### src/rtl/request_sequencer_if.sv
// request_sequencer_if: byte receive, sensor dispatch and byte transmit signals of the request sequencer
interface request_sequencer_if;
  logic rx_done;
  logic [7:0] rx_data;
  logic sensor_start;
  logic [7:0] sensor_request;
  logic [31:0] device_selector;
  logic sensor_done;
  logic sensor_error;
  logic [7:0] sensor_code;
  logic [7:0] sensor_data;
  logic tx_busy;
  logic tx_start;
  logic [7:0] tx_data;
  modport slave (
    input rx_done, rx_data, sensor_done, sensor_error, sensor_code, sensor_data, tx_busy,
    output sensor_start, sensor_request, device_selector, tx_start, tx_data
  );
  modport master (
    output rx_done, rx_data, sensor_done, sensor_error, sensor_code, sensor_data, tx_busy,
    input sensor_start, sensor_request, device_selector, tx_start, tx_data
  );
endinterface

### src/rtl/request_sequencer.sv
// request_sequencer: assembles 2-byte client frames, runs one sensor transaction at a time, returns code/data
module request_sequencer #(
  parameter int unsigned BYTE_GAP_CYCLES = 5_000_000,
  parameter int unsigned TIMEOUT_CYCLES = 50_000_000,
  parameter logic [2:0] BASE_ADDR = 3'b001
) (
  input  logic clock,
  input  logic reset_n,
  request_sequencer_if.slave bus,
  output logic busy,
  output logic [7:0] dropped_count,
  output logic [2:0] debug_state
);
  typedef enum logic [2:0] {
    IDLE = 3'd0, WAIT_ADDR = 3'd1, DISPATCH = 3'd2, WAIT_SENSOR = 3'd3,
    SEND_CODE = 3'd4, SEND_DATA = 3'd5, WAIT_TX = 3'd6
  } state_t;
  state_t state, state_n;
  logic [7:0] request, request_n, address, address_n, code, code_n, data, data_n;
  logic [7:0] sensor_request_n, tx_data_n, dropped_n;
  logic [31:0] gap_cnt, gap_cnt_n, to_cnt, to_cnt_n, selector_n;
  logic sensor_start_n, tx_start_n, drop, tx_ready;
  // tx_start is high exactly during the guard cycle, so it masks tx_busy there
  assign tx_ready = !bus.tx_start && !bus.tx_busy;
  assign busy = state != IDLE;
  assign debug_state = state;
  always_comb begin
    state_n = state;
    request_n = request;
    address_n = address;
    code_n = code;
    data_n = data;
    gap_cnt_n = gap_cnt;
    to_cnt_n = to_cnt;
    selector_n = bus.device_selector;
    sensor_request_n = bus.sensor_request;
    tx_data_n = bus.tx_data;
    sensor_start_n = 1'b0;
    tx_start_n = 1'b0;
    drop = bus.rx_done && state != IDLE && state != WAIT_ADDR;
    case (state)
      IDLE: if (bus.rx_done) begin
        request_n = bus.rx_data;
        gap_cnt_n = '0;
        state_n = WAIT_ADDR;
      end
      WAIT_ADDR: if (bus.rx_done) begin
        address_n = bus.rx_data;
        state_n = DISPATCH;
      end else if (gap_cnt == BYTE_GAP_CYCLES - 1) begin
        drop = 1'b1;
        state_n = IDLE;
      end else gap_cnt_n = gap_cnt + 32'd1;
      DISPATCH: if (address[7:5] == BASE_ADDR) begin
        selector_n = 32'd1 << address[4:0];
        sensor_request_n = request;
        sensor_start_n = 1'b1;
        to_cnt_n = '0;
        state_n = WAIT_SENSOR;
      end else begin
        code_n = 8'hFF;
        data_n = address;
        state_n = SEND_CODE;
      end
      WAIT_SENSOR: if (bus.sensor_done || to_cnt == TIMEOUT_CYCLES - 1) begin
        code_n = !bus.sensor_done ? 8'hFE : bus.sensor_error ? 8'hFD : bus.sensor_code;
        data_n = (!bus.sensor_done || bus.sensor_error) ? 8'h00 : bus.sensor_data;
        selector_n = '0;
        state_n = SEND_CODE;
      end else to_cnt_n = to_cnt + 32'd1;
      SEND_CODE: if (tx_ready) begin
        tx_start_n = 1'b1;
        tx_data_n = code;
        state_n = SEND_DATA;
      end
      SEND_DATA: if (tx_ready) begin
        tx_start_n = 1'b1;
        tx_data_n = data;
        state_n = WAIT_TX;
      end
      WAIT_TX: if (tx_ready) state_n = IDLE;
      default: state_n = IDLE;
    endcase
    dropped_n = (drop && dropped_count != 8'hFF) ? dropped_count + 8'd1 : dropped_count;
  end
  always_ff @(posedge clock) begin
    if (!reset_n) begin
      state <= IDLE;
      request <= '0;
      address <= '0;
      code <= '0;
      data <= '0;
      gap_cnt <= '0;
      to_cnt <= '0;
      dropped_count <= '0;
      bus.device_selector <= '0;
      bus.sensor_request <= '0;
      bus.sensor_start <= 1'b0;
      bus.tx_start <= 1'b0;
      bus.tx_data <= '0;
    end else begin
      state <= state_n;
      request <= request_n;
      address <= address_n;
      code <= code_n;
      data <= data_n;
      gap_cnt <= gap_cnt_n;
      to_cnt <= to_cnt_n;
      dropped_count <= dropped_n;
      bus.device_selector <= selector_n;
      bus.sensor_request <= sensor_request_n;
      bus.sensor_start <= sensor_start_n;
      bus.tx_start <= tx_start_n;
      bus.tx_data <= tx_data_n;
    end
  end
endmodule

### src/flat_wrapper.sv
// flat-port wrapper written by rule: the top's interface ports become plain ports
module request_sequencer_flat 
#(
  parameter int unsigned BYTE_GAP_CYCLES = 5_000_000,
  parameter int unsigned TIMEOUT_CYCLES = 50_000_000,
  parameter logic [2:0] BASE_ADDR = 3'b001
)
  (clock, reset_n, busy, dropped_count, debug_state, bus_rx_done, bus_rx_data, bus_sensor_done, bus_sensor_error, bus_sensor_code, bus_sensor_data, bus_tx_busy, bus_sensor_start, bus_sensor_request, bus_device_selector, bus_tx_start, bus_tx_data);
  request_sequencer_if bus_i ();
  input  logic clock;
  input  logic reset_n;
  output logic busy;
  output logic [7:0] dropped_count;
  output logic [2:0] debug_state;
  input wire logic [$bits(bus_i.rx_done)-1:0] bus_rx_done;
  input wire logic [$bits(bus_i.rx_data)-1:0] bus_rx_data;
  input wire logic [$bits(bus_i.sensor_done)-1:0] bus_sensor_done;
  input wire logic [$bits(bus_i.sensor_error)-1:0] bus_sensor_error;
  input wire logic [$bits(bus_i.sensor_code)-1:0] bus_sensor_code;
  input wire logic [$bits(bus_i.sensor_data)-1:0] bus_sensor_data;
  input wire logic [$bits(bus_i.tx_busy)-1:0] bus_tx_busy;
  output wire logic [$bits(bus_i.sensor_start)-1:0] bus_sensor_start;
  output wire logic [$bits(bus_i.sensor_request)-1:0] bus_sensor_request;
  output wire logic [$bits(bus_i.device_selector)-1:0] bus_device_selector;
  output wire logic [$bits(bus_i.tx_start)-1:0] bus_tx_start;
  output wire logic [$bits(bus_i.tx_data)-1:0] bus_tx_data;
  assign bus_i.rx_done = bus_rx_done;
  assign bus_i.rx_data = bus_rx_data;
  assign bus_i.sensor_done = bus_sensor_done;
  assign bus_i.sensor_error = bus_sensor_error;
  assign bus_i.sensor_code = bus_sensor_code;
  assign bus_i.sensor_data = bus_sensor_data;
  assign bus_i.tx_busy = bus_tx_busy;
  assign bus_sensor_start = bus_i.sensor_start;
  assign bus_sensor_request = bus_i.sensor_request;
  assign bus_device_selector = bus_i.device_selector;
  assign bus_tx_start = bus_i.tx_start;
  assign bus_tx_data = bus_i.tx_data;
  request_sequencer #(.BYTE_GAP_CYCLES(BYTE_GAP_CYCLES), .TIMEOUT_CYCLES(TIMEOUT_CYCLES), .BASE_ADDR(BASE_ADDR)) u_core (.clock(clock), .reset_n(reset_n), .bus(bus_i), .busy(busy), .dropped_count(dropped_count), .debug_state(debug_state));
endmodule
### config.mk
export PLATFORM = ihp-sg13g2
export DESIGN_NAME = request_sequencer_flat
export DESIGN_NICKNAME = d
export VERILOG_FILES = /design/src/rtl/request_sequencer_if.sv /design/src/rtl/request_sequencer.sv /design/src/flat_wrapper.sv
export SDC_FILE = /design/constraint.sdc
export NUM_CORES = 1
export LEC_CHECK = 0
export BUFFER_PORTS_ARGS = -buffer_cell sg13g2_buf_2
export CAP_MARGIN = 30
export CELL_PAD_IN_SITES_DETAIL_PLACEMENT = 2
export CELL_PAD_IN_SITES_GLOBAL_PLACEMENT = 2
export CORE_MARGIN = 24
export CORE_UTILIZATION = 40
export CTS_CLUSTER_DIAMETER = 120
export DETAILED_ROUTE_END_ITERATION = 12
export PLACE_DENSITY_LB_ADDON = 0.1
export SLEW_MARGIN = 20
export SYNTH_ARGS = -nofsm -noshare
export SYNTH_HDL_FRONTEND = slang
export SYNTH_SLANG_ARGS = --single-unit
### constraint.sdc
create_clock -name clock -period 3.1 [get_ports clock]
set_input_delay 0.62 -clock clock [delete_from_list [all_inputs] [get_ports clock]]
set_output_delay 0.62 -clock clock [all_outputs]
set_load 0.02 [all_outputs]
==> reports/results.tsv, run 1 <==
stage	metric	value	unit
cells_and_area	Post-Layout Cell Count	1233	
worst_setup_path	endpoint class of the critical path	register	
pwr	pwr/cell area	323	nW/um^2
global_route	grt total ovfl	0	
placement	PortBufs	91	
clock_tree	htree depth	5	
die	die area	58800	um^2
route	DR iter-0 viols	384	
global_route	vias in the first global route	7970	
worst_setup_path	type of origin of the critical path	register	
hold_path	Hold Path Cell Cnt	2	
clock_tree	hold buffer count at cts	0	
synthesis	Post-Syn Area	15100	um^2
pwr	peak supply drop	12.5	mV
cells_and_area	n_diodes	0	
pwr	overall power	5.94	mW
sta	Pins Over Slew Limit	0	
worst_setup_path	crit path DAT	2440	ps
hold_path	HP Class	register to register	
cells_and_area	nets	1262	
synthesis	Netlist cell types	36	
global_route	pin count of the biggest net entering global routing	17	
sta	# setup viols final	0	
route	WL Metal2	20.9	mm
route	DRT Wirelength	36.3	mm
worst_setup_path	Setup CP Type	register to register	
clock_tree	Worst-Skew Late Latency	370	ps
clock_tree	Post-CTS Resized	0	
placement	Placed Instances	1181	
synthesis	Synth top cells by count	157 x dfrbpq_1, 117 x nand2_1, 89 x a21oi_1	
sta	setup TNS	0	ps
die	# Taps	0	
placement	RePlAce Congestion	0.531	
clock_tree	Sinks on Clock Net	157	
sta	post-route minimum period	2200	ps
synthesis	top post-synthesis cells by area	dfrbpq_1 51%, nand2_1 5.6%, a21oi_1 5.3%, o21ai_1 4.7%, nand3_1 4.1%	
die	site row count	50	
sta	RSZ-0062 raised after global routing	no	
clock_tree	CTS buffer count	49	
synthesis	cells after synthesis	947	
sta	max-fanout violation count	1	
die	Initial Util	41.1	%
sta	fmax	0.454	GHz
synthesis	syn_area_per_cell	16.0	um^2
global_route	Tot GR Track Use	8.23	%
route	drt via density	5.94	
route	DRC	0	
die	die span in y	242	um
cells_and_area	layout cell share with drive strength beyond 1	12.2	%
die	core footprint	36700	um^2
synthesis	Yosys top cell area share	50.9	%
global_route	initial antenna violation count	0	
synthesis	yosys warns	1	
clock_tree	CTS Root Cell	buf_8	
placement	placed wire-length estimate	27.9	mm
clock_tree	CTS max path bufs	3	
clock_tree	CTS tree	built	
sta	Setup Skew	10.3	ps
sta	Fin. Hold Viols	0	
route	Metal3 routed WL	14.6	mm
route	Final ANT Viol Nets	0	
synthesis	Seq cells post-synth	157	
run	max-cap violation count	0	
sta	fin crit share	71.0	%
cells_and_area	Multi-input gate area	6530	um^2
synthesis	sequential area share after synthesis	50.9	%
route	wire per inst	29.4	um
cells_and_area	fillers	2371	
synthesis	top-count cell post-synth	dfrbpq_1	
die	total I/O pin count	92	
sta	slew margin rel.	73.5	%
worst_setup_path	WP data required	3330	ps
route	Metal4 WL	819	um
die	Die W	242	um
status	failing checks	max-fanout violations	
sta	worst slew pin tran	664	ps
worst_setup_path	Worst Reg-to-Reg Cells	9	
cells_and_area	FF+latch area	7690	um^2
route	routed vias	7325	
synthesis	Yosys top cell by area	dfrbpq_1	
global_route	first-pass GRT wire length	56.3	mm
clock_tree	clock-pin slew on the worst setup and hold paths	30	ps
synthesis	Most used DFF post-synth	dfrbpq_1	
cells_and_area	Synth-to-Final Area Change	21.7	%
worst_setup_path	crit-path max FO	7	
clock_tree	Post-CTS Setup Bufs	0	
pwr	Leak	1200	nW
status	status	finished, violations left	
route	first-pass iteration count of the detailed router	5	
## registers in the layout (all words and copies together), names as in the netlist, 3 cells and up
signal and flops:
u_core.bus.device_selector 32, u_core.gap_cnt 32, u_core.to_cnt 32, u_core.address 8, u_core.bus.sensor_request 8, u_core.bus.tx_data 8
u_core.code 8, u_core.data 8, u_core.dropped_count 8, u_core.request 8, u_core.debug_state 3
## stage by stage
step / setup WS [ps] / util, % / area, um^2 / hold WS [ps]
after floorplan: 1530 / - / 16200 / 270
after global placement: 1030 / 45.9 / 16900 / 282
after detailed placement: 980 / 45.9 / 16900 / 287
after CTS: 912 / 50.1 / 18400 / 294
after global routing: 646 / 50.1 / 18400 / 312
final: 898 / 50.1 / 18400 / 288
## logic make-up (layout without fill, tap and decap cells)
logic type | Yosys count | after routing | share of synthesized area [%]
and+or+nand+nor | 432 | 432 | 26.0
muxes | 20 | 20 | 2.40
DFF | 157 | 157 | 50.9
xor gates and xnor gates | 5 | 5 | 0.480
other | 1 | 157 | 0.0480
buffers and inverters | 117 | 247 | 5.87
AOI/OAI and AO/OA | 215 | 215 | 14.4
## cells in the final DEF, fill, tap and decap left out, types with 20 or more instances in the layout
master,instances
dfrbpq_1,157
a21oi_1,89
buf_2,91
nor2_1,66
tiehi,157
o21ai_1,79
buf_8,33
a221oi_1,27
nand2_1,117
inv_1,42
nand4_1,23
nand3_1,68
or3_1,21
nor3_1,20
mux2_1,20
and2_1,29
buf_1,65
## power by group
part / internal (mW) / switching, mW
sequential: 2.95 / 0.0590
combinational: 0.203 / 0.495
clock: 1.53 / 0.707
total: 4.68 / 1.26
## metal layers
metal	GRT usage [%]	up-vias	part of all wire [%]
Metal1	-	3846	-
Metal2	22.0	3385	57
Metal3	12.0	94	40
Metal4	0	0	2.3
Metal5	0	-	0
## area by class of cell
cell class / count / share of cell area (%)
multi-input combinational: 672 / 35.5
inverter: 39 / 1.15
tie: 157 / 6.20
sequential: 157 / 41.8
clock inverter: 3 / 0.0888
timing repair buffer: 156 / 7.05
clock buffer: 49 / 8.18
## worst max-delay path: stages (launching register included)
cell      delay, ps
dfrbpq_1        220
nand4_1         300
nor4_2          250
nand4_1         330
a21oi_1         250
buf_1           210
buf_1           170
buf_1           160
nand3_1          90
o21ai_1          70
## final timing paths
check                                              start                                     endpoint  slack, ps
max                        u_core.to_cnt[1]$_SDFFE_PN0P_  u_core.bus.device_selector[20]$_SDFFE_PN0P_        900
min          u_core.bus.device_selector[16]$_SDFFE_PN0P_  u_core.bus.device_selector[16]$_SDFFE_PN0P_        290
max reg2reg                u_core.to_cnt[1]$_SDFFE_PN0P_  u_core.bus.device_selector[20]$_SDFFE_PN0P_        900
min reg2reg  u_core.bus.device_selector[16]$_SDFFE_PN0P_  u_core.bus.device_selector[16]$_SDFFE_PN0P_        290
(Power assumes the default switching activity.)
==> run 2: changes to the inputs <==
CORE_UTILIZATION = 39   (was 40)
clock period = 2.3 ns   (was 3.1 ns; I/O delays follow)
==> run 2 against run 1 <==
  * The run still ends with max-fanout violations unresolved
  * Critical path type unchanged
  * Utilization shrank 1.2 points
  * Cell count rose by 1.1%
  * Register-to-register slack worse by 560 ps
  * Final area grew 0.72%
  * Clock power is 34% higher
  * Highest routed layer is now Metal5
  * Critical endpoint is now u_core.bus.device_selector[10]$_SDFFE_PN0P_
  * Fmax up 12%
  * Sequential power rose by 35%
  * Clock skew is 5.2 ps higher
  * First-iteration DRC count fell by 3.9%
==> reports/results.tsv, run 2 (synthesis results as in run 1) <==
stage	metric	value	unit
global_route	Tot GR Track Use	7.92	%
die	die span in y	245	um
sta	setup TNS	0	ps
route	Final ANT Viol Nets	0	
pwr	Seq pwr share	50.6	%
die	Die W	245	um
die	core footprint	37900	um^2
die	die area	60000	um^2
clock_tree	Post-CTS Resized	0	
worst_setup_path	CP max-delay cell	nand4_1	
sta	fin crit share	85.3	%
pwr	pwr/cell area	433	nW/um^2
sta	# setup viols final	0	
global_route	initial antenna violation count	0	
global_route	GRT busiest layer	Metal2	
worst_setup_path	endpoint class of the critical path	register	
die	Initial Util	39.8	%
route	routed vias	7261	
worst_setup_path	WP data required	2550	ps
worst_setup_path	worst r2r src	u_core.to_cnt[1]$_SDFFE_PN0P_	
sta	worst slew pin tran	685	ps
placement	placed wire-length estimate	27.8	mm
sta	Fin. Hold Viols	0	
cells_and_area	fin area	18500	um^2
global_route	vias in the first global route	8025	
route	wire per inst	28.8	um
sta	RSZ-0062 raised after global routing	no	
clock_tree	Sinks on Clock Net	157	
worst_setup_path	CP Launch Point	u_core.to_cnt[1]$_SDFFE_PN0P_	
route	DRC	0	
die	# Taps	0	
sta	WHS	290	ps
worst_setup_path	max incr delay on CP	360	ps
worst_setup_path	crit-path most repeated cell	nand4_1	
clock_tree	Worst-Skew Late Latency	380	ps
sta	Pins Over Slew Limit	0	
worst_setup_path	type of origin of the critical path	register	
cells_and_area	Post-Layout Cell Count	1247	
status	status	finished, violations left	
sta	Setup Skew	15.5	ps
hold_path	Hold Startpoint	u_core.bus.device_selector[25]$_SDFFE_PN0P_	
worst_setup_path	worst-path cell chain	nand4_1, nor4_2, nand4_1, a21oi_1, buf_2, buf_4, nand3_1, o21ai_1	
die	total I/O pin count	92	
worst_setup_path	Setup CP Type	register to register	
pwr	Psw	1.70	mW
pwr	combinational share of power	12.0	%
route	first-pass iteration count of the detailed router	4	
pwr	Int Pwr	6.32	mW
worst_setup_path	Top delay family on crit path	simple AND/OR/NAND/NOR gates	
placement	Post-DP Area	17000	um^2
route	DRT Wirelength	36.0	mm
clock_tree	CTS Root Cell	buf_8	
clock_tree	Post-CTS Setup Bufs	0	
cells_and_area	nets	1276	
cells_and_area	layout cell share with drive strength beyond 1	12.5	%
route	drt via density	5.82	
worst_setup_path	crit path DAT	2210	ps
clock_tree	CTS buffer count	49	
clock_tree	CTS tree	built	
die	site row count	51	
sta	max-fanout violation count	1	
placement	Placed Instances	1195	
pwr	Clock power frac	37.5	%
global_route	grt total ovfl	0	
cells_and_area	Largest regs	u_core.bus.device_selector: 32 flops, u_core.gap_cnt: 32 flops, u_core.to_cnt: 32 flops	
sta	fmax	0.510	GHz
sta	slew margin rel.	72.7	%
route	DR iter-0 viols	369	
cells_and_area	n_diodes	0	
pwr	Leak	1270	nW
worst_setup_path	crit-path max FO	8	
pwr	peak supply drop	22.7	mV
sta	post-route minimum period	1960	ps
clock_tree	htree depth	5	
pwr	Switching Share	21.1	%
clock_tree	hold buffer count at cts	0	
run	max-cap violation count	0	
clock_tree	CTS max path bufs	3	
pwr	overall power	8.02	mW
placement	RePlAce Congestion	0.504	
hold_path	HP Class	register to register	
status	failing checks	max-fanout violations	
global_route	pin count of the biggest net entering global routing	17	
placement	PortBufs	91	
global_route	GRT Metal3 Usage	11.6	%
worst_setup_path	Buf+Inv Stages, Crit Path	2	
global_route	grt Metal4 use	0.128	%
global_route	Metal2 global-route usage	20.9	%
cells_and_area	Synth-to-Final Area Change	22.5	%
global_route	first-pass GRT wire length	56.7	mm
cells_and_area	leading cell types in the layout, fill and taps excluded	157 x dfrbpq_1, 157 x tiehi, 117 x nand2_1	
clock_tree	clock-pin slew on the worst setup and hold paths	30	ps
## run 2: cell count changes in the layout (fill, tap and decap cells not counted)
cell / before / now
buf_4: 0 / 1
buf_1: 65 / 73
buf_2: 91 / 95
buf_8: 33 / 34
## run 2: tightest hold or removal path: cells and delay by family (launching register included)
kind,cells,cell delay (ps)
DFF,1,170
AOI/OAI and AO/OA,1,50
and+or+nand+nor,1,40
## run 2: final cells by class
class,instances,area [um^2]
fill,2452,19400
sequential,157,7690
multi-input combinational,672,6530
clock buffer,49,1500
timing repair buffer,170,1430
tie,157,1140
inverter,39,212
clock inverter,3,16.3
## run 2: worst paths after layout
check	end	slack (ps)	depth (start not counted)
worst max-delay path	u_core.bus.device_selector[10]$_SDFFE_PN0P_	340	8
worst min-delay path	u_core.bus.device_selector[25]$_SDFFE_PN0P_	290	2
worst max register to register	u_core.bus.device_selector[10]$_SDFFE_PN0P_	340	8
worst min register to register	u_core.bus.device_selector[25]$_SDFFE_PN0P_	290	2
## run 2: power groups by stage
| stage | clock, mW | sequential, mW | combinational (mW) |
|---|---|---|---|
| final | 3.01 | 4.06 | 0.959 |
| after floorplan | 0 | 4.06 | 0.636 |
| after global routing | 3.17 | 4.07 | 1.08 |
| after CTS | 3.04 | 4.06 | 0.966 |
| after global placement | 0 | 4.08 | 0.923 |
| after detailed placement | 0 | 4.09 | 0.949 |
## run 2: per-layer routing
layer | share of wire, % | wire (um) | up-vias
Metal5 | 0.011 | 4 | -
Metal4 | 2.4 | 876 | 3
Metal3 | 40 | 14600 | 96
Metal2 | 57 | 20500 | 3281
Metal1 | - | - | 3881
## run 2: through the flow
| step | setup slack (ps) | utilization (%) |
|---|---|---|
| final | 338 | 48.8 |
| after detailed placement | 320 | 44.8 |
| after CTS | 307 | 48.8 |
| after global placement | 422 | 44.8 |
| after global routing | 127 | 48.8 |
| after floorplan | 768 | - |
==> run 3: changes to the inputs <==
CORE_ASPECT_RATIO = 1.4   (was not set)
MAX_ROUTING_LAYER = Metal4   (was not set)
==> run 3 against run 2 <==
  * The flow still finishes with violations (max-fanout violations)
  * Global-route usage grew 3.2 points
  * Worst hold slack lost 4.3 ps
  * Clock power is essentially flat
  * Via count grew 0.76%
  * Combinational power shrank 3.6%
  * Die area grew 0.44%
  * Flip-flop and latch count is the same
  * Non-clock buffer count shrank 4
  * Critical endpoint is now u_core.to_cnt[20]$_SDFFE_PN0P_
  * Largest cell class unchanged
==> reports/results.tsv, run 3 (synthesis results as in run 1) <==
stage	metric	value	unit
global_route	initial antenna violation count	0	
die	# Taps	0	
sta	worst setup margin	324	ps
cells_and_area	n_diodes	0	
sta	fmax	0.506	GHz
route	drt via density	5.89	
sta	RSZ-0062 raised after global routing	no	
sta	slew margin rel.	74.7	%
status	failing checks	max-fanout violations	
worst_setup_path	Buf+Inv Stages, Crit Path	1	
worst_setup_path	worst-path cell chain	nand4_1, nor4_2, nand4_1, o21ai_1, buf_1, o21ai_1, a21oi_1	
die	site row count	60	
global_route	pin count of the biggest net entering global routing	17	
worst_setup_path	CP max-delay cell	o21ai_1	
sta	# setup viols final	0	
route	wire per inst	29.0	um
global_route	Tot GR Track Use	11.1	%
global_route	vias in the first global route	7955	
route	first-pass iteration count of the detailed router	4	
clock_tree	Post-CTS Resized	0	
clock_tree	Post-CTS Setup Bufs	0	
sta	fin crit share	85.9	%
run	max-cap violation count	0	
worst_setup_path	crit path DAT	2210	ps
clock_tree	hold buffer count at cts	0	
worst_setup_path	max incr delay on CP	460	ps
sta	Fin. Hold Viols	0	
route	DR iter-0 viols	354	
worst_setup_path	WP data required	2540	ps
die	die span in y	281	um
die	die area	60200	um^2
placement	Placed Instances	1191	
placement	placed wire-length estimate	28.1	mm
clock_tree	CTS max path bufs	3	
worst_setup_path	crit-path max FO	7	
cells_and_area	Largest regs	u_core.bus.device_selector: 32 flops, u_core.gap_cnt: 32 flops, u_core.to_cnt: 32 flops	
status	status	finished, violations left	
die	Die W	214	um
pwr	Leak	1250	nW
clock_tree	htree depth	5	
placement	pre-CTS setup slack	332	ps
clock_tree	CTS tree	built	
cells_and_area	nets	1272	
sta	post-route minimum period	1980	ps
die	Initial Util	40.1	%
global_route	first-pass GRT wire length	56.7	mm
hold_path	HP Class	input pin to register	
clock_tree	Worst-Skew Late Latency	370	ps
worst_setup_path	type of origin of the critical path	register	
route	DRT Wirelength	36.0	mm
pwr	overall power	7.98	mW
pwr	pwr/cell area	432	nW/um^2
die	total I/O pin count	92	
placement	RePlAce Congestion	0.600	
sta	Setup Skew	4.51	ps
sta	Pins Over Slew Limit	0	
sta	worst slew pin tran	635	ps
route	DRC	0	
placement	PortBufs	91	
pwr	peak supply drop	10.8	mV
cells_and_area	Synth-to-Final Area Change	22.2	%
clock_tree	Sinks on Clock Net	157	
worst_setup_path	endpoint class of the critical path	register	
worst_setup_path	Top delay family on crit path	simple AND/OR/NAND/NOR gates	
route	routed vias	7316	
worst_setup_path	Setup CP Type	register to register	
cells_and_area	Post-Layout Cell Count	1243	
sta	WHS	285	ps
sta	setup TNS	0	ps
route	Final ANT Viol Nets	0	
clock_tree	CTS Root Cell	buf_8	
cells_and_area	leading cell types in the layout, fill and taps excluded	157 x dfrbpq_1, 157 x tiehi, 117 x nand2_1	
cells_and_area	layout cell share with drive strength beyond 1	12.3	%
clock_tree	CTS buffer count	49	
global_route	grt total ovfl	0	
sta	max-fanout violation count	1	
clock_tree	clock-pin slew on the worst setup and hold paths	30	ps
die	core footprint	37700	um^2
run 3: per-layer routing:
| layer | global-route usage, % | wire length (um) | part of all wire [%] |
|---|---|---|---|
| Metal2 | 22.7 | 22000 | 61 |
| Metal3 | 10.5 | 13100 | 36 |
| Metal4 | 0.301 | 966 | 2.7 |
| Metal5 | - | 0 | 0 |
run 3: area by class of cell:
| class | instances | area, um^2 |
|---|---|---|
| multi-input cells | 672 | 6530 |
| tie cells | 157 | 1140 |
| fillers | 2485 | 19200 |
| clock buffers | 49 | 1500 |
| flip-flops and latches | 157 | 7690 |
| repair buffers | 166 | 1380 |
| clock inverters | 3 | 16.3 |
| inverters | 39 | 212 |
run 3: through the flow:
| stage | instance area, um^2 | utilization (%) |
|---|---|---|
| CTS | 18500 | 49.0 |
| floorplan | 16200 | - |
| detailed placement | 17000 | 45.0 |
| global route | 18500 | 49.0 |
| finish | 18500 | 49.0 |
| global placement | 17000 | 45.0 |
run 3: power by group:
group / switching (mW) / internal (mW)
clock: 0.931 / 2.06
sequential: 0.0846 / 3.97
combinational: 0.645 / 0.279
run 3: worst register-to-register path, stage delays in order, from the launching register on:
cell and delay [ps]:
dfrbpq_1 210, nand4_1 170, nor4_2 230, nand4_1 370, o21ai_1 460, buf_1 220, o21ai_1 100, a21oi_1 80
run 3: path summary, 6_finish.rpt:
path         cells past startpoint                                           to                                   startpoint  slack [ps]
min                              3               u_core.request[3]$_SDFFE_PN0P_                               bus_rx_data[3]         290
min reg2reg                      2  u_core.bus.device_selector[17]$_SDFFE_PN0P_  u_core.bus.device_selector[17]$_SDFFE_PN0P_         290
max reg2reg                      7               u_core.to_cnt[20]$_SDFFE_PN0P_                u_core.to_cnt[1]$_SDFFE_PN0P_         320
max                              7               u_core.to_cnt[20]$_SDFFE_PN0P_                u_core.to_cnt[1]$_SDFFE_PN0P_         320
